This run uses the IHP SG13G2 PDK with a modified .lib file. The gates' delay, capacitance and power values were changed, so the results differ from those of the original IHP SG13G2. The other PDK files (.lef, .gds, wire RC) are unchanged.

==> config.mk <==
export PLATFORM = ihp-sg13g2
export DESIGN_NAME = sha_msg_sched_flat
export DESIGN_NICKNAME = d
export VERILOG_FILES = /design/src/rtl/sha_msg_sched_if.sv /design/src/rtl/sha_msg_sched.sv /design/src/flat_wrapper.sv
export SDC_FILE = /design/constraint.sdc
export NUM_CORES = 2
export LEC_CHECK = 0
export BUFFER_PORTS_ARGS = -buffer_cell sg13g2_buf_2
export CORE_MARGIN = 20
export CORE_UTILIZATION = 47
export DETAILED_ROUTE_END_ITERATION = 7
export GPL_TIMING_DRIVEN = 0
export LIB_FILES = /design/modified/sg13g2_stdcell_typ_1p20V_25C.lib
export PLACE_DENSITY = 0.68
export RECOVER_POWER = 100
export SYNTH_ARGS = -nofsm -noshare
export SYNTH_HDL_FRONTEND = slang
export SYNTH_SLANG_ARGS = --single-unit
==> constraint.sdc <==
create_clock -name clk -period 3 [get_ports clk]
set_input_delay 0.6 -clock clk [delete_from_list [all_inputs] [get_ports clk]]
set_output_delay 0.6 -clock clk [all_outputs]
set_load 0.01 [all_outputs]
==> src/rtl/sha_msg_sched_if.sv <==
// Block-in / schedule-word-out bundle for sha_msg_sched.
// When SCHED_XSUM_EN is defined the bundle also carries the running word sum xsum.
interface sha_msg_sched_if;
    logic         start;
    logic [511:0] block;
    logic         en;
    logic         ready;
    logic         w_valid;
    logic [31:0]  w_out;
    logic [5:0]   w_idx;
    logic         done;
`ifdef SCHED_XSUM_EN
    logic [31:0]  xsum;

    modport master (output start, block, en,
                    input  ready, w_valid, w_out, w_idx, done, xsum);
    modport slave  (input  start, block, en,
                    output ready, w_valid, w_out, w_idx, done, xsum);
`else
    modport master (output start, block, en,
                    input  ready, w_valid, w_out, w_idx, done);
    modport slave  (input  start, block, en,
                    output ready, w_valid, w_out, w_idx, done);
`endif
endinterface

==> src/rtl/sha_msg_sched.sv <==
// SHA-256 message schedule expander: 16-word sliding window, one W[t] per advance.
// Optional SCHED_XSUM_EN adds xsum, a running mod-2^32 sum of consumed words.
module sha_msg_sched #(
    parameter int unsigned ROUNDS = 64
) (
    input  logic             clk,
    input  logic             rst,
    sha_msg_sched_if.slave   bus
);
    localparam int unsigned WORD_W = 32;
    localparam int unsigned WIN_N  = 16;
    localparam int unsigned IDX_W  = 6;
    localparam logic [IDX_W-1:0] IDX_LAST = IDX_W'(ROUNDS - 1);

    typedef enum logic [1:0] {IDLE, RUN, DONE} state_t;

    state_t            state, state_nxt;
    logic [WORD_W-1:0] win     [WIN_N];
    logic [WORD_W-1:0] win_nxt [WIN_N];
    logic [IDX_W-1:0]  idx, idx_nxt;
    logic              ready_q, valid_q, done_q;
    logic [WORD_W-1:0] new_word_c;
`ifdef SCHED_XSUM_EN
    logic [WORD_W-1:0] xsum_q, xsum_nxt;
`endif

    function automatic logic [WORD_W-1:0] sig0(input logic [WORD_W-1:0] x);
        return {x[6:0], x[31:7]} ^ {x[17:0], x[31:18]} ^ (x >> 3);
    endfunction

    function automatic logic [WORD_W-1:0] sig1(input logic [WORD_W-1:0] x);
        return {x[16:0], x[31:17]} ^ {x[18:0], x[31:19]} ^ (x >> 10);
    endfunction

    // W[t+16] from the window holding W[t..t+15]
    assign new_word_c = sig1(win[14]) + win[9] + sig0(win[1]) + win[0];

    always_comb begin
        state_nxt = state;
        idx_nxt   = idx;
        for (int i = 0; i < WIN_N; i++) win_nxt[i] = win[i];
`ifdef SCHED_XSUM_EN
        xsum_nxt  = xsum_q;
`endif
        case (state)
            IDLE: begin
                if (bus.start) begin
                    for (int i = 0; i < WIN_N; i++)
                        win_nxt[i] = bus.block[(WIN_N-1-i)*WORD_W +: WORD_W];
                    idx_nxt   = '0;
                    state_nxt = RUN;
`ifdef SCHED_XSUM_EN
                    xsum_nxt  = '0;
`endif
                end
            end
            RUN: begin
                if (bus.en) begin
`ifdef SCHED_XSUM_EN
                    xsum_nxt = xsum_q + win[0];
`endif
                    if (idx == IDX_LAST) begin
                        state_nxt = DONE;
                    end else begin
                        for (int i = 0; i < WIN_N-1; i++) win_nxt[i] = win[i+1];
                        win_nxt[WIN_N-1] = new_word_c;
                        idx_nxt          = idx + IDX_W'(1);
                    end
                end
            end
            DONE:    state_nxt = IDLE;
            default: state_nxt = IDLE;
        endcase
    end

    // Status flags are registered from the next state so they line up with it
    always_ff @(posedge clk) begin
        if (rst) begin
            state   <= IDLE;
            idx     <= '0;
            for (int i = 0; i < WIN_N; i++) win[i] <= '0;
            ready_q <= 1'b1;
            valid_q <= 1'b0;
            done_q  <= 1'b0;
`ifdef SCHED_XSUM_EN
            xsum_q  <= '0;
`endif
        end else begin
            state   <= state_nxt;
            idx     <= idx_nxt;
            for (int i = 0; i < WIN_N; i++) win[i] <= win_nxt[i];
            ready_q <= (state_nxt == IDLE);
            valid_q <= (state_nxt == RUN);
            done_q  <= (state_nxt == DONE);
`ifdef SCHED_XSUM_EN
            xsum_q  <= xsum_nxt;
`endif
        end
    end

    assign bus.ready   = ready_q;
    assign bus.w_valid = valid_q;
    assign bus.w_out   = win[0];
    assign bus.w_idx   = idx;
    assign bus.done    = done_q;
`ifdef SCHED_XSUM_EN
    assign bus.xsum    = xsum_q;
`endif

endmodule

==> src/flat_wrapper.sv <==
// flat-port wrapper written by rule: the top's interface ports become plain ports
module sha_msg_sched_flat 
#(
    parameter int unsigned ROUNDS = 64
)
  (clk, rst, bus_start, bus_block, bus_en, bus_ready, bus_w_valid, bus_w_out, bus_w_idx, bus_done);
  sha_msg_sched_if bus_i ();
  input  logic clk;
  input  logic rst;
  input wire logic [$bits(bus_i.start)-1:0] bus_start;
  input wire logic [$bits(bus_i.block)-1:0] bus_block;
  input wire logic [$bits(bus_i.en)-1:0] bus_en;
  output wire logic [$bits(bus_i.ready)-1:0] bus_ready;
  output wire logic [$bits(bus_i.w_valid)-1:0] bus_w_valid;
  output wire logic [$bits(bus_i.w_out)-1:0] bus_w_out;
  output wire logic [$bits(bus_i.w_idx)-1:0] bus_w_idx;
  output wire logic [$bits(bus_i.done)-1:0] bus_done;
  assign bus_i.start = bus_start;
  assign bus_i.block = bus_block;
  assign bus_i.en = bus_en;
  assign bus_ready = bus_i.ready;
  assign bus_w_valid = bus_i.w_valid;
  assign bus_w_out = bus_i.w_out;
  assign bus_w_idx = bus_i.w_idx;
  assign bus_done = bus_i.done;
  sha_msg_sched #(.ROUNDS(ROUNDS)) u_core (.clk(clk), .rst(rst), .bus(bus_i));
endmodule
==> ihp-sg13g2_excerpts/config.mk <==
# Some lines of ihp-sg13g2/config.mk
# The design's config.mk overrides what is set with ?=.
export DONT_USE_CELLS += \
sg13g2_lgcp_1 \
sg13g2_sighold \
sg13g2_slgcp_1 \
sg13g2_dfrbp_2
export IO_PLACER_V ?= Metal2
export IO_PLACER_H ?= Metal3
export CORE_MARGIN ?= 17.5
export PLACE_DENSITY ?= 0.65
export MIN_ROUTING_LAYER    ?= Metal2
export MAX_ROUTING_LAYER    ?= Metal5
==> ihp-sg13g2_excerpts/tech.lef <==
# Some lines of ihp-sg13g2/lef/sg13g2_tech.lef
LAYER Metal2
  TYPE ROUTING ;
  DIRECTION VERTICAL ;
  PITCH 0.48 ;
  WIDTH 0.20 ;
END Metal2
LAYER Metal3
  TYPE ROUTING ;
  DIRECTION HORIZONTAL ;
  PITCH 0.42 ;
  WIDTH 0.20 ;
END Metal3
LAYER Metal4
  TYPE ROUTING ;
  DIRECTION VERTICAL ;
  PITCH 0.48 ;
  WIDTH 0.20 ;
END Metal4
LAYER Metal5
  TYPE ROUTING ;
  DIRECTION HORIZONTAL ;
  PITCH 0.42 ;
  WIDTH 0.20 ;
END Metal5
# Some lines of ihp-sg13g2/lef/sg13g2_stdcell.lef
SITE CoreSite
  CLASS CORE ;
  SIZE 0.48 BY 3.78 ;
END CoreSite
==> ihp-sg13g2_excerpts/setRC.tcl <==
# Some lines of ihp-sg13g2/setRC.tcl
# Resistance in kohm and capacitance in pF, per um of wire. Final timing uses extracted values instead.
set_layer_rc -layer Metal2 -resistance 2.53519E-03 -capacitance 1.69121E-04
set_layer_rc -layer Metal3 -resistance 1.54329E-03 -capacitance 1.82832E-04
set_layer_rc -layer Metal4 -resistance 6.31424E-04 -capacitance 1.66454E-04
set_layer_rc -layer Metal5 -resistance 6.84051E-04 -capacitance 8.57431E-05
set_wire_rc -signal -resistance 2.07259E-03 -capacitance 1.73072E-04
set_wire_rc -clock -resistance 2.48603E-03 -capacitance 1.44812E-04
==> ihp-sg13g2_excerpts/modified/cells.lib <==
/* Modified .lib (not the original IHP SG13G2 values) */
/* Excerpt of the modified library that the flow read. Cells: for some kinds of gate, the type with
   the most instances after synthesis. Some cells of the worst setup path after synthesis are
   included. Delay tables are given for some arcs of that path, cut to the rows and columns near its
   slews and loads. Of an arc's conditions, only those that set its delay on the path are kept. The
   other tables are samples, cut to their first index points. Everything else is left out. */
/* /design/modified/sg13g2_stdcell_typ_1p20V_25C.lib (modified) */
library (sg13g2_stdcell_typ_1p20V_25C) {
  delay_model : table_lookup;
  capacitive_load_unit (1,pf);
  leakage_power_unit : "1pW";
  time_unit : "1ns";
  voltage_unit : "1V";
  nom_voltage : 1.2;
  power_lut_template (POWER_7x7ds1) {
    variable_1 : input_transition_time;
    variable_2 : total_output_net_capacitance;
  }
  lu_table_template (TIMING_DELAY_7x7ds1) {
    variable_1 : input_net_transition;
    variable_2 : total_output_net_capacitance;
  }
  power_lut_template (passive_POWER_7x1ds1) {
    variable_1 : input_transition_time;
  }
  cell (sg13g2_a21oi_1) {
    area : 9.072;
    cell_leakage_power : 206.059;
    pin (Y) {
      direction : "output";
      function : "!((A1*A2)+B1)";
      max_capacitance : 0.3;
      internal_power () {
        related_pin : "B1";
        rise_power (POWER_7x7ds1) {
          index_1 ("0.0186, 0.0966, 0.174");
          index_2 ("0.001, 0.0234, 0.039");
          values ( \
            "0.00196225, 0.00235377, 0.00231765", \
            "0.00191024, 0.00213601, 0.00217803", \
            "0.00204499, 0.00206903, 0.00212109" \
          );
        }
      }
    }
    pin (A1) {
      direction : "input";
      capacitance : 0.00217002;
    }
    pin (A2) {
      direction : "input";
      capacitance : 0.00219563;
    }
    pin (B1) {
      direction : "input";
      capacitance : 0.00207237;
    }
  }
  cell (sg13g2_a221oi_1) {
    area : 14.5152;
    pin (Y) {
      direction : "output";
      function : "!((A1*A2)+(B1*B2)+C1)";
      max_capacitance : 0.3;
      timing () {
        related_pin : "B1";
        timing_sense : negative_unate;
        timing_type : combinational;
        when : "(A1 * !A2 * B2 * !C1)";
        cell_rise (TIMING_DELAY_7x7ds1) {
          index_1 ("0.0186, 0.0966");
          index_2 ("0.001, 0.0234");
          values ( \
            "0.0887551, 0.275496", \
            "0.113558, 0.303134" \
          );
        }
      }
    }
    pin (A1) {
      direction : "input";
      capacitance : 0.00213592;
    }
    pin (A2) {
      direction : "input";
      capacitance : 0.00216178;
    }
    pin (B1) {
      direction : "input";
      capacitance : 0.00210566;
    }
    pin (B2) {
      direction : "input";
      capacitance : 0.00217482;
    }
    pin (C1) {
      direction : "input";
      capacitance : 0.00205625;
    }
  }
  cell (sg13g2_and2_1) {
    area : 9.072;
    cell_leakage_power : 166.508;
    pin (X) {
      direction : "output";
      function : "(A*B)";
      max_capacitance : 0.3;
    }
    pin (A) {
      direction : "input";
      capacitance : 0.00274596;
    }
    pin (B) {
      direction : "input";
      capacitance : 0.00273901;
    }
  }
  cell (sg13g2_and3_2) {
    area : 12.7008;
    pin (X) {
      direction : "output";
      function : "(A*B*C)";
      max_capacitance : 0.6;
      timing () {
        related_pin : "A";
        timing_sense : positive_unate;
        timing_type : combinational;
        cell_rise (TIMING_DELAY_7x7ds1) {
          index_1 ("0.0186, 0.0966, 0.174");
          index_2 ("0.001, 0.0468, 0.078");
          values ( \
            "0.0941296, 0.168537, 0.206986", \
            "0.123216, 0.198184, 0.236354", \
            "0.146285, 0.222566, 0.260849" \
          );
        }
      }
    }
    pin (A) {
      direction : "input";
      capacitance : 0.00275882;
    }
    pin (B) {
      direction : "input";
      capacitance : 0.00272588;
    }
    pin (C) {
      direction : "input";
      capacitance : 0.00273007;
    }
  }
  cell (sg13g2_buf_1) {
    area : 7.2576;
    cell_leakage_power : 159.96;
    pin (X) {
      direction : "output";
      function : "A";
      max_capacitance : 0.3;
    }
    pin (A) {
      direction : "input";
      capacitance : 0.00158437;
    }
  }
  cell (sg13g2_buf_8) {
    area : 23.5872;
    pin (X) {
      direction : "output";
      function : "A";
      max_capacitance : 2.4;
      timing () {
        related_pin : "A";
        timing_sense : positive_unate;
        timing_type : combinational;
        cell_fall (TIMING_DELAY_7x7ds1) {
          index_1 ("0.0186, 0.0966, 0.174");
          index_2 ("0.001, 0.1872, 0.312");
          values ( \
            "0.0554759, 0.113154, 0.144586", \
            "0.0881742, 0.146917, 0.178402", \
            "0.109945, 0.170592, 0.202089" \
          );
        }
      }
    }
    pin (A) {
      direction : "input";
      capacitance : 0.00599605;
    }
  }
  cell (sg13g2_dfrbpq_1) {
    area : 48.9888;
    cell_leakage_power : 592.199;
    pin (Q) {
      direction : "output";
      function : "IQ";
      max_capacitance : 0.3;
      timing () {
        related_pin : "CLK";
        timing_sense : non_unate;
        timing_type : rising_edge;
        cell_rise (TIMING_DELAY_7x7ds1) {
          index_1 ("0.0186, 0.0966");
          index_2 ("0.001, 0.0234");
          values ( \
            "0.139118, 0.197185", \
            "0.172556, 0.231135" \
          );
        }
      }
    }
    pin (CLK) {
      direction : "input";
      capacitance : 0.00193878;
      internal_power () {
        rise_power (passive_POWER_7x1ds1) {
          index_1 ("0.0186, 0.0966, 0.174");
          values ( \
            "0.00916884, 0.00884821, 0.00887013" \
          );
        }
      }
    }
    pin (D) {
      direction : "input";
      capacitance : 0.000993734;
    }
    pin (RESET_B) {
      direction : "input";
      capacitance : 0.00356066;
    }
    ff (IQ,IQN) {
      clear : "RESET_B'";
      clocked_on : "CLK";
      next_state : "D";
    }
  }
  cell (sg13g2_inv_1) {
    area : 5.4432;
    cell_leakage_power : 114.666;
    pin (Y) {
      direction : "output";
      function : "!(A)";
      max_capacitance : 0.3;
      timing () {
        related_pin : "A";
        timing_sense : negative_unate;
        timing_type : combinational;
        cell_rise (TIMING_DELAY_7x7ds1) {
          index_1 ("0.0186, 0.0966");
          index_2 ("0.001, 0.0234, 0.039");
          values ( \
            "0.0117219, 0.0483912, 0.0730381", \
            "0.022705, 0.072606, 0.0982349" \
          );
        }
      }
    }
    pin (A) {
      direction : "input";
      capacitance : 0.00278143;
    }
  }
  cell (sg13g2_mux2_1) {
    area : 18.144;
    cell_leakage_power : 448.337;
    pin (X) {
      direction : "output";
      function : "(!S*A0)+(S*A1)";
      max_capacitance : 0.3;
      timing () {
        related_pin : "S";
        timing_sense : negative_unate;
        timing_type : combinational;
        when : "(A0 * !A1)";
        cell_fall (TIMING_DELAY_7x7ds1) {
          index_1 ("0.0186, 0.0966, 0.174");
          index_2 ("0.001, 0.0234");
          values ( \
            "0.133063, 0.196497", \
            "0.165112, 0.228477", \
            "0.185535, 0.248787" \
          );
        }
      }
    }
    pin (A0) {
      direction : "input";
      capacitance : 0.00216883;
    }
    pin (A1) {
      direction : "input";
      capacitance : 0.00225;
    }
    pin (S) {
      direction : "input";
      capacitance : 0.00393924;
    }
  }
  cell (sg13g2_nand2_1) {
    area : 7.2576;
    cell_leakage_power : 83.683;
    pin (Y) {
      direction : "output";
      function : "!(A*B)";
      max_capacitance : 0.3;
      timing () {
        related_pin : "A";
        timing_sense : negative_unate;
        timing_type : combinational;
        cell_rise (TIMING_DELAY_7x7ds1) {
          index_1 ("0.0186, 0.0966, 0.174");
          index_2 ("0.001, 0.0234");
          values ( \
            "0.0161298, 0.0616708", \
            "0.031031, 0.0919542", \
            "0.0384673, 0.115949" \
          );
        }
      }
      internal_power () {
        related_pin : "B";
        rise_power (POWER_7x7ds1) {
          index_1 ("0.0186, 0.0966");
          index_2 ("0.001, 0.0234, 0.039");
          values ( \
            "0.00113171, 0.00121731, 0.00120299", \
            "0.0010432, 0.00113833, 0.00114134" \
          );
        }
      }
    }
    pin (A) {
      direction : "input";
      capacitance : 0.00291479;
    }
    pin (B) {
      direction : "input";
      capacitance : 0.0030079;
    }
  }
  cell (sg13g2_nor2_1) {
    area : 7.2576;
    cell_leakage_power : 153.408;
    pin (Y) {
      direction : "output";
      function : "!(A+B)";
      max_capacitance : 0.3;
    }
    pin (A) {
      direction : "input";
      capacitance : 0.00218929;
    }
    pin (B) {
      direction : "input";
      capacitance : 0.00210172;
    }
  }
  cell (sg13g2_nor3_1) {
    area : 9.072;
    pin (Y) {
      direction : "output";
      function : "!(A+B+C)";
      max_capacitance : 0.3;
      timing () {
        related_pin : "A";
        timing_sense : negative_unate;
        timing_type : combinational;
        cell_fall (TIMING_DELAY_7x7ds1) {
          index_1 ("0.0186, 0.0966");
          index_2 ("0.001, 0.0234, 0.039");
          values ( \
            "0.0297491, 0.0842087, 0.120127", \
            "0.0631361, 0.13447, 0.172785" \
          );
        }
      }
    }
    pin (A) {
      direction : "input";
      capacitance : 0.00216791;
    }
    pin (B) {
      direction : "input";
      capacitance : 0.00217603;
    }
    pin (C) {
      direction : "input";
      capacitance : 0.00208711;
    }
  }
  cell (sg13g2_o21ai_1) {
    area : 9.072;
    cell_leakage_power : 212.755;
    pin (Y) {
      direction : "output";
      function : "!((A1+A2)*B1)";
      max_capacitance : 0.3;
      timing () {
        related_pin : "A1";
        timing_sense : negative_unate;
        timing_type : combinational;
        cell_rise (TIMING_DELAY_7x7ds1) {
          index_1 ("0.0186, 0.0966");
          index_2 ("0.001, 0.0234, 0.039");
          values ( \
            "0.0407733, 0.136412, 0.2019", \
            "0.0581625, 0.15618, 0.22184" \
          );
        }
      }
    }
    pin (A1) {
      direction : "input";
      capacitance : 0.00279839;
    }
    pin (A2) {
      direction : "input";
      capacitance : 0.0027727;
    }
    pin (B1) {
      direction : "input";
      capacitance : 0.00266399;
    }
  }
  cell (sg13g2_or2_1) {
    area : 9.072;
    cell_leakage_power : 168.896;
    pin (X) {
      direction : "output";
      function : "(A+B)";
      max_capacitance : 0.3;
      timing () {
        related_pin : "A";
        timing_sense : positive_unate;
        timing_type : combinational;
        cell_rise (TIMING_DELAY_7x7ds1) {
          index_1 ("0.0186, 0.0966");
          index_2 ("0.001, 0.0234, 0.039");
          values ( \
            "0.0518574, 0.112554, 0.152512", \
            "0.086048, 0.147226, 0.187233" \
          );
        }
      }
    }
    pin (A) {
      direction : "input";
      capacitance : 0.00204906;
    }
    pin (B) {
      direction : "input";
      capacitance : 0.00190661;
    }
  }
  cell (sg13g2_tiehi) {
    area : 7.2576;
    cell_leakage_power : 78.3892;
    pin (L_HI) {
      direction : "output";
      function : "1";
    }
  }
  cell (sg13g2_xnor2_1) {
    area : 14.5152;
    cell_leakage_power : 239.563;
    pin (Y) {
      direction : "output";
      function : "!(A^B)";
      max_capacitance : 0.3;
    }
    pin (A) {
      direction : "input";
      capacitance : 0.00607153;
    }
    pin (B) {
      direction : "input";
      capacitance : 0.00549537;
    }
  }
  cell (sg13g2_xor2_1) {
    area : 14.5152;
    pin (X) {
      direction : "output";
      function : "(A^B)";
      max_capacitance : 0.3;
      timing () {
        related_pin : "B";
        timing_sense : positive_unate;
        timing_type : combinational;
        when : "!A";
        cell_rise (TIMING_DELAY_7x7ds1) {
          index_1 ("0.0186, 0.0966, 0.174");
          index_2 ("0.001, 0.0234");
          values ( \
            "0.0703673, 0.191146", \
            "0.0998054, 0.222626", \
            "0.11982, 0.242712" \
          );
        }
      }
    }
    pin (A) {
      direction : "input";
      capacitance : 0.00620489;
    }
    pin (B) {
      direction : "input";
      capacitance : 0.00554646;
    }
  }
}
Results with the modified .lib:
# After elaboration in Yosys (flattened, before gate mapping)
# Memory sizes are Yosys's and may differ from the RTL's.
# Cells that the tools add are included.
# Widths: inputs -> output; s select.
[op_classes] shifts=0 reduce_logical=4 eq_ne=7 div_mod_pow=0 n_lt_le_gt_ge=0 addsub=4 n_mul=0 muxes=31 n_bitwise=20
[ops] cell="$mux 512" n=3
[ops] cell="$pmux 512 s2" n=1
[ops] cell="$mux 32" n=16
[ops] cell="$add 32x32->32" n=3
[ops] cell="$xor 32x32->32" n=2
[ops] cell="$xor 32x22->32" n=1
[ops] cell="$xor 32x29->32" n=1
[ops] cell="$mux 6" n=3
[ops] cell="$or 1x1->1" n=16
[ops] cell="$pmux 6 s2" n=1
[ops] cell="$add 6x1->6 const B" n=1
[ops] cell="$eq 6x6->1 const B" n=1
[ops] cell="$mux 2" n=3
[ops] cell="$ne 2x2->1 const B" n=3
[ops] cell="$eq 2x1->1 const B" n=2
[ops] cell="$logic_not 2->1" n=2
[ops] cell="$pmux 2 s2" n=1
[ops] cell="$reduce_and 4->1" n=1
[ops] cell="$mux 1" n=3
[ops] cell="$eq 2x2->1 const B" n=1
[ops] cell="$reduce_bool 2->1" n=1
[totals] regBits=11 inputBits=516 rom_bits=0 output_inout_bits=41 n_memories=1 word_cells=72 latch_bits=0 ram_bits=512
[mem_list] memory="u_core.win" depth=16 width=32 rd=16 rd_clocked_by_memory_dff=0 write_ports=16 line="sha_msg_sched.sv:18" source="logic [WORD_W-1:0] win [WIN_N];"

# Depth between registers and ports, before layout
[depth] word_depth=9 depth_mapped=23 ltp_nobuf=15

# Worst setup path after synthesis
# Ideal clock, no wire load.
[synth_path] path_type="register to register" from="memory u_core.win[1][10]" to="memory u_core.win[15][30]" setup_ps=106 synth_period_minus_slack_ps=2162 path_slack_ps=838 path_buffers=5 stages_incl_launch_ff=21 t_arrival_ps=2056 required_ps=2894 cell_sequence="dfrbpq_1 -> buf_8 -> xnor2_1 -> xnor2_1 -> xor2_1 -> xnor2_1 -> and3_2 -> or2_1 -> buf_1 -> nor3_1 -> a221oi_1 -> buf_4 -> a221oi_1 -> or3_1 -> buf_8 -> a221oi_1 -> buf_2 -> a21oi_2 -> a21oi_2 -> mux2_1 -> a21oi_2"
[synth_lines] item="start: declaration" line="sha_msg_sched.sv:18"

# Cells and area after synthesis, for the excerpt's cell types
[synth_cell_usage] lib_cell="nand2_1" n=1101 area_um2=7990.6
[synth_cell_usage] lib_cell="a21oi_1" n=1053 area_um2=9552.8
[synth_cell_usage] lib_cell="nor2_1" n=602 area_um2=4369.1
[synth_cell_usage] lib_cell="dfrbpq_1" n=521 area_um2=25523.2
[synth_cell_usage] lib_cell="buf_1" n=436 area_um2=3164.3
[synth_cell_usage] lib_cell="xnor2_1" n=201 area_um2=2917.6
[synth_cell_usage] lib_cell="o21ai_1" n=113 area_um2=1025.1
[synth_cell_usage] lib_cell="xor2_1" n=60 area_um2=870.9
[synth_cell_usage] lib_cell="and2_1" n=38 area_um2=344.7
[synth_cell_usage] lib_cell="inv_1" n=36 area_um2=196.0
[synth_cell_usage] lib_cell="nor3_1" n=31 area_um2=281.2
[synth_cell_usage] lib_cell="or2_1" n=23 area_um2=208.7
[synth_cell_usage] lib_cell="a221oi_1" n=19 area_um2=275.8
[synth_cell_usage] lib_cell="mux2_1" n=10 area_um2=181.4
[synth_cell_usage] lib_cell="buf_8" n=8 area_um2=188.7
[synth_cell_usage] lib_cell="and3_2" n=1 area_um2=12.7
[synth_cell_usage] lib_cell="tiehi" n=1 area_um2=7.3
[synth_cell_usage] lib_cell="types not in the excerpt (17)" n=276 area_um2=3018.7
[synth_cell_usage] lib_cell="total" n=4530 area_um2=60128.7

# Worst setup path after synthesis, arc by arc
# Ideal clock, no wire load.
[synth_path_start] path_type="register to register" launch_clk_at_ns=0.0000
[synth_arcs] lib_cell="dfrbpq_1" pins="CLK->Q" edges="rise->rise" input_transition_ns=0.0000 fanout=1 load_cap_pF=0.0061 cell_delay_ns=0.1443
[synth_arcs] lib_cell="buf_8" pins="A->X" edges="rise->rise" input_transition_ns=0.0327 fanout=5 load_cap_pF=0.0234 cell_delay_ns=0.0629
[synth_arcs] lib_cell="xnor2_1" pins="A->Y" edges="rise->rise" input_transition_ns=0.0227 fanout=1 load_cap_pF=0.0055 cell_delay_ns=0.0830
[synth_arcs] lib_cell="xnor2_1" pins="B->Y" edges="rise->rise" input_transition_ns=0.0714 fanout=3 load_cap_pF=0.0117 cell_delay_ns=0.1244
[synth_arcs] lib_cell="xor2_1" pins="B->X" edges="rise->rise" input_transition_ns=0.1227 fanout=4 load_cap_pF=0.0154 cell_delay_ns=0.1858
[synth_arcs] lib_cell="xnor2_1" pins="B->Y" edges="rise->rise" input_transition_ns=0.1459 fanout=2 load_cap_pF=0.0069 cell_delay_ns=0.1242
[synth_arcs] lib_cell="and3_2" pins="A->X" edges="rise->rise" input_transition_ns=0.0991 fanout=3 load_cap_pF=0.0071 cell_delay_ns=0.1339
[synth_arcs] lib_cell="or2_1" pins="A->X" edges="rise->rise" input_transition_ns=0.0360 fanout=1 load_cap_pF=0.0016 cell_delay_ns=0.0611
[synth_arcs] lib_cell="buf_1" pins="A->X" edges="rise->rise" input_transition_ns=0.0174 fanout=3 load_cap_pF=0.0072 cell_delay_ns=0.0593
[synth_arcs] lib_cell="nor3_1" pins="A->Y" edges="rise->fall" input_transition_ns=0.0347 fanout=1 load_cap_pF=0.0021 cell_delay_ns=0.0396
[synth_arcs] lib_cell="a221oi_1" pins="A2->Y" edges="fall->rise" input_transition_ns=0.0348 fanout=1 load_cap_pF=0.0027 cell_delay_ns=0.1303
[synth_arcs] lib_cell="buf_4" pins="A->X" edges="rise->rise" input_transition_ns=0.0968 fanout=5 load_cap_pF=0.0111 cell_delay_ns=0.1065
[synth_arcs] lib_cell="a221oi_1" pins="A1->Y" edges="rise->fall" input_transition_ns=0.0281 fanout=2 load_cap_pF=0.0041 cell_delay_ns=0.0649
[synth_arcs] lib_cell="or3_1" pins="B->X" edges="fall->fall" input_transition_ns=0.0673 fanout=1 load_cap_pF=0.0059 cell_delay_ns=0.1491
[synth_arcs] lib_cell="buf_8" pins="A->X" edges="fall->fall" input_transition_ns=0.0396 fanout=4 load_cap_pF=0.0091 cell_delay_ns=0.0668
[synth_arcs] lib_cell="a221oi_1" pins="B1->Y" edges="fall->rise" input_transition_ns=0.0175 fanout=1 load_cap_pF=0.0019 cell_delay_ns=0.0956
[synth_arcs] lib_cell="buf_2" pins="A->X" edges="rise->rise" input_transition_ns=0.0878 fanout=2 load_cap_pF=0.0102 cell_delay_ns=0.0912
[synth_arcs] lib_cell="a21oi_2" pins="A1->Y" edges="rise->fall" input_transition_ns=0.0314 fanout=4 load_cap_pF=0.0151 cell_delay_ns=0.0664
[synth_arcs] lib_cell="a21oi_2" pins="A2->Y" edges="fall->rise" input_transition_ns=0.0598 fanout=1 load_cap_pF=0.0040 cell_delay_ns=0.0693
[synth_arcs] lib_cell="mux2_1" pins="S->X" edges="rise->fall" input_transition_ns=0.0428 fanout=1 load_cap_pF=0.0042 cell_delay_ns=0.1521
[synth_arcs] lib_cell="a21oi_2" pins="A1->Y" edges="fall->rise" input_transition_ns=0.0373 fanout=1 load_cap_pF=0.0010 cell_delay_ns=0.0451
[synth_capture] t_arrival_ns=2.0558 required_ns=2.8939 path_slack_ns=0.8381

Results with the modified .lib:
==> run_results.csv <==
group,metric,value,unit
worst_setup_path,cp_top_family,"compound AO/OA/AOI/OAI gates",
worst_setup_path,cp-end-kind,"flop",
clock_network,path_clk_slew,20,ps
timing,slew_headroom,0.823,
worst_setup_path,rr_worst_depth,21,
placement,portBuffers,555,
placement,dp_hpwl,164000,um
floorplanning,fp.dieW,398,um
floorplanning,rows,93,
synth,yosysTopAreaCellShare,0.424,
route,wl,194000,um
timing,worst_slew_pin_slew,443,ps
pwr,power_per_cell_area,217,mW/mm2
global_routing,grt.total_usage,0.154,
synth,avgSynthCellArea,13.3,um2
route,dr_total_vias,35011,
synth,ys_types,34,
synth,syn_inst,4530,
timing,fmax,353,MHz
pwr,cellLeakagePower,4.74,uW
synth,synth-main-ff-cell,"dfrbpq_1",
floorplanning,tap_cells,0,
synth,ys_ff_latch,521,
timing,maxSlewViolCount,0,
worst_setup_path,r2r_slack,170,ps
synth,netlist_top_cells_area,"dfrbpq_1 42%, a21oi_1 16%, nand2_1 13%",
worst_setup_path,path_class,"reg -> reg",
layout,n_fill_cell,7143,
worst_hold_path,hold_path_depth,2,
placement,gp_congestion,0.613,
floorplanning,die_h,398,um
worst_setup_path,critical_path.cell_chain,"buf_8 > buf_1 > xor2_1 > xnor2_1 > nor2_1 > o21ai_1 > and2_1 > o21ai_1 > buf_2 > a221oi_1 > nand3b_1 > buf_2 > a221oi_1 > or3_1 > buf_8 > a221oi_1 > buf_2 > a21oi_2 > a21oi_2 > mux2_1 > a21oi_2",
route,via_per_inst,5.86,
outcome,status,"complete, but fails checks",
layout,design_area,0.0753,mm2
clock_network,clkLatencyLatePin,260,ps
outcome,violations,"max-fanout violations",
layout,fin_nets,6475,
global_routing,grt_antenna_before_repair,2,
synth,yosys.area.top_type,"dfrbpq_1",
timing,hold_viol,0,
worst_setup_path,timing.rr.end,"u_core.win[15][30]",
layout,final_layout_size_suffix_gt1_frac,0.114,
synth,synth_area,0.0601,mm2
global_routing,gr-total-overflow,0,
floorplanning,start_util,0.479,
timing,setup-violations-final,0,
route,ant_nets,0,
worst_setup_path,crit_required,3150,ps
layout,layout_common_cells,"1101 x nand2_1, 1053 x a21oi_1, 745 x buf_1",
layout,fin_util,0.600,
floorplanning,num_io_pins,557,
route,firstDrtPassIters,5,
worst_hold_path,worstHoldStart,"u_core.win[15][17]",
worst_setup_path,start_kind,"flop",
clock_network,cts_max_level,4,
placement,placedInstanceArea,0.0709,mm2
timing,setup_tns,0,ps
worst_setup_path,timing.rr.start,"u_core.win[1][7]",
floorplanning,core,0.126,mm2
timing,drv_fanout,2,
worst_hold_path,hold_path_class,"reg -> reg",
layout,final_common_cell,"nand2_1",
timing,rsz0062_at_grt,"false",
synth,seq_area_frac_synth,0.424,
synth,synth_warnings,1,
worst_hold_path,min_to,"u_core.win[15][17]",
clock_network,cts_sinks,521,
worst_setup_path,path_max_fanout,8,
floorplanning,fp.dieArea,0.158,mm2
global_routing,grt_pass1_vias,34071,
global_routing,grt_max_degree,17,
worst_setup_path,critPathBufInv,6,
route,dr.first_iter.drc_count,2441,
clock_network,numCtsBuffers,83,
clock_network,cts-root-buf,"buf_16",
worst_setup_path,cp_slowest_cell,"xor2_1",
global_routing,grt_pass1_wl,270000,um
pwr,irDropWorstVdd,6180,uV
worst_setup_path,crit_arrival,2980,ps
clock_network,tritoncts,"built",
clock_network,cts.path.max_buffers,3,
layout,synthToLayoutAreaGrowth,25.2,%
worst_setup_path,max_stage_delay,240,ps
flow_run,drv_cap,0,
route,drc,0,
route,post_drt_wl_per_cell,32.4,um
timing,period_share,0.943,
timing,min_period,2830,ps
timing,fin_skew,12.5,ps
==> layer usage <==
metal | global-route usage | wire (um) | vias to the layer above | part of all wire
Metal1 | - | - | 17598 | -
Metal2 | 0.358 | 91600 | 16004 | 0.47
Metal3 | 0.255 | 88400 | 1364 | 0.46
Metal4 | 0.0124 | 13200 | 45 | 0.068
Metal5 | 0.000833 | 615 | - | 0.0032
==> how the worst max path moves through the flow <==
| stage | cells past startpoint | slack, ps | to | start |
|---|---|---|---|---|
| 2_1_floorplan | 20 | 840 | u_core.win[15][30] | u_core.win[1][10] |
| 3_3_place_gp | 18 | 220 | u_core.win[15][30] | u_core.win[14][16] |
| 3_5_place_dp | 21 | 40 | u_core.win[15][30] | u_core.win[14][22] |
| 4_1_cts | 21 | 10 | u_core.win[15][30] | u_core.win[14][22] |
| 5_1_grt | 21 | 9 | u_core.win[15][30] | u_core.win[1][7] |
| 6_report | 21 | 170 | u_core.win[15][30] | u_core.win[1][7] |
==> report_power, final <==
| group | total [uW] | internal [uW] | switching [uW] |
|---|---|---|---|
| Clock | 4300 | 2420 | 1880 |
| Combinational | 3590 | 1060 | 2530 |
| Sequential | 8460 | 8310 | 146 |
| Total | 16400 | 11800 | 4560 |
==> through the flow <==
step / power [uW] / cells / hold slack, ps / setup WS (ps)
3_5_place_dp: 12000 / 5870 / 240 / 39.8
2_1_floorplan: 10600 / 5050 / 213 / 838
5_1_grt: 17000 / 5979 / 258 / 9.21
4_1_cts: 16200 / 5969 / 245 / 10.2
3_3_place_gp: 11800 / 5605 / 234 / 216
6_report: 16400 / 5979 / 245 / 170
==> tightest hold or removal path: cells and delay by family (launching register included) <==
kind / cells / cell delay (ps)
AO/OA/AOI/OAI: 1 / 30
AND/OR/NAND/NOR: 1 / 30
flip-flops: 1 / 160
==> sequential cells by signal, summed over array words and instances, names as in the netlist <==
signal / count
u_core.bus.done: 1
u_core.bus.ready: 1
u_core.bus.w_idx: 6
u_core.state: 1
u_core.win: 512
==> layout make-up <==
cell class	instances	area [um2]	share of cell area
inverter	36	196	0.00260
timing repair buffer	824	6920	0.0919
buffer	496	3880	0.0515
sequential	521	25500	0.339
tie	521	3780	0.0502
clock buffer	99	4450	0.0592
antenna	6	32.7	0.000434
multi-input combinational	3476	30500	0.405
==> synth_stat cells (all sizes together) (23+ instances only) <==
library cell / number
nand2: 1101
nand3: 48
a21o: 44
nor3: 31
and2: 38
dfrbpq: 521
inv: 36
o21ai: 113
xnor2: 201
a21oi: 1058
buf: 496
nand2b: 30
xor2: 60
nor2: 604
or2: 23
==> cells by family (layout without fill, tap and decap cells) <==
| kind of cell | after synthesis | count (layout) | synth area share |
|---|---|---|---|
| xor+xnor | 261 | 261 | 0.0630 |
| flops | 521 | 521 | 0.424 |
| simple gates | 1958 | 1958 | 0.248 |
| mux | 10 | 10 | 0.00302 |
| buf+inv | 532 | 1455 | 0.0679 |
| other cells | 1 | 527 | 0.000121 |
| compound gates | 1247 | 1247 | 0.193 |
==> timing repair <==
action,4_1_cts,5_1_grt
gates resized for setup,0,3
endpoints found under the setup margin,0,17
setup buffers,0,1
hold endpoints to repair,0,0
hold buffers,0,0
No activity file was read; power rests on OpenSTA's default activity.
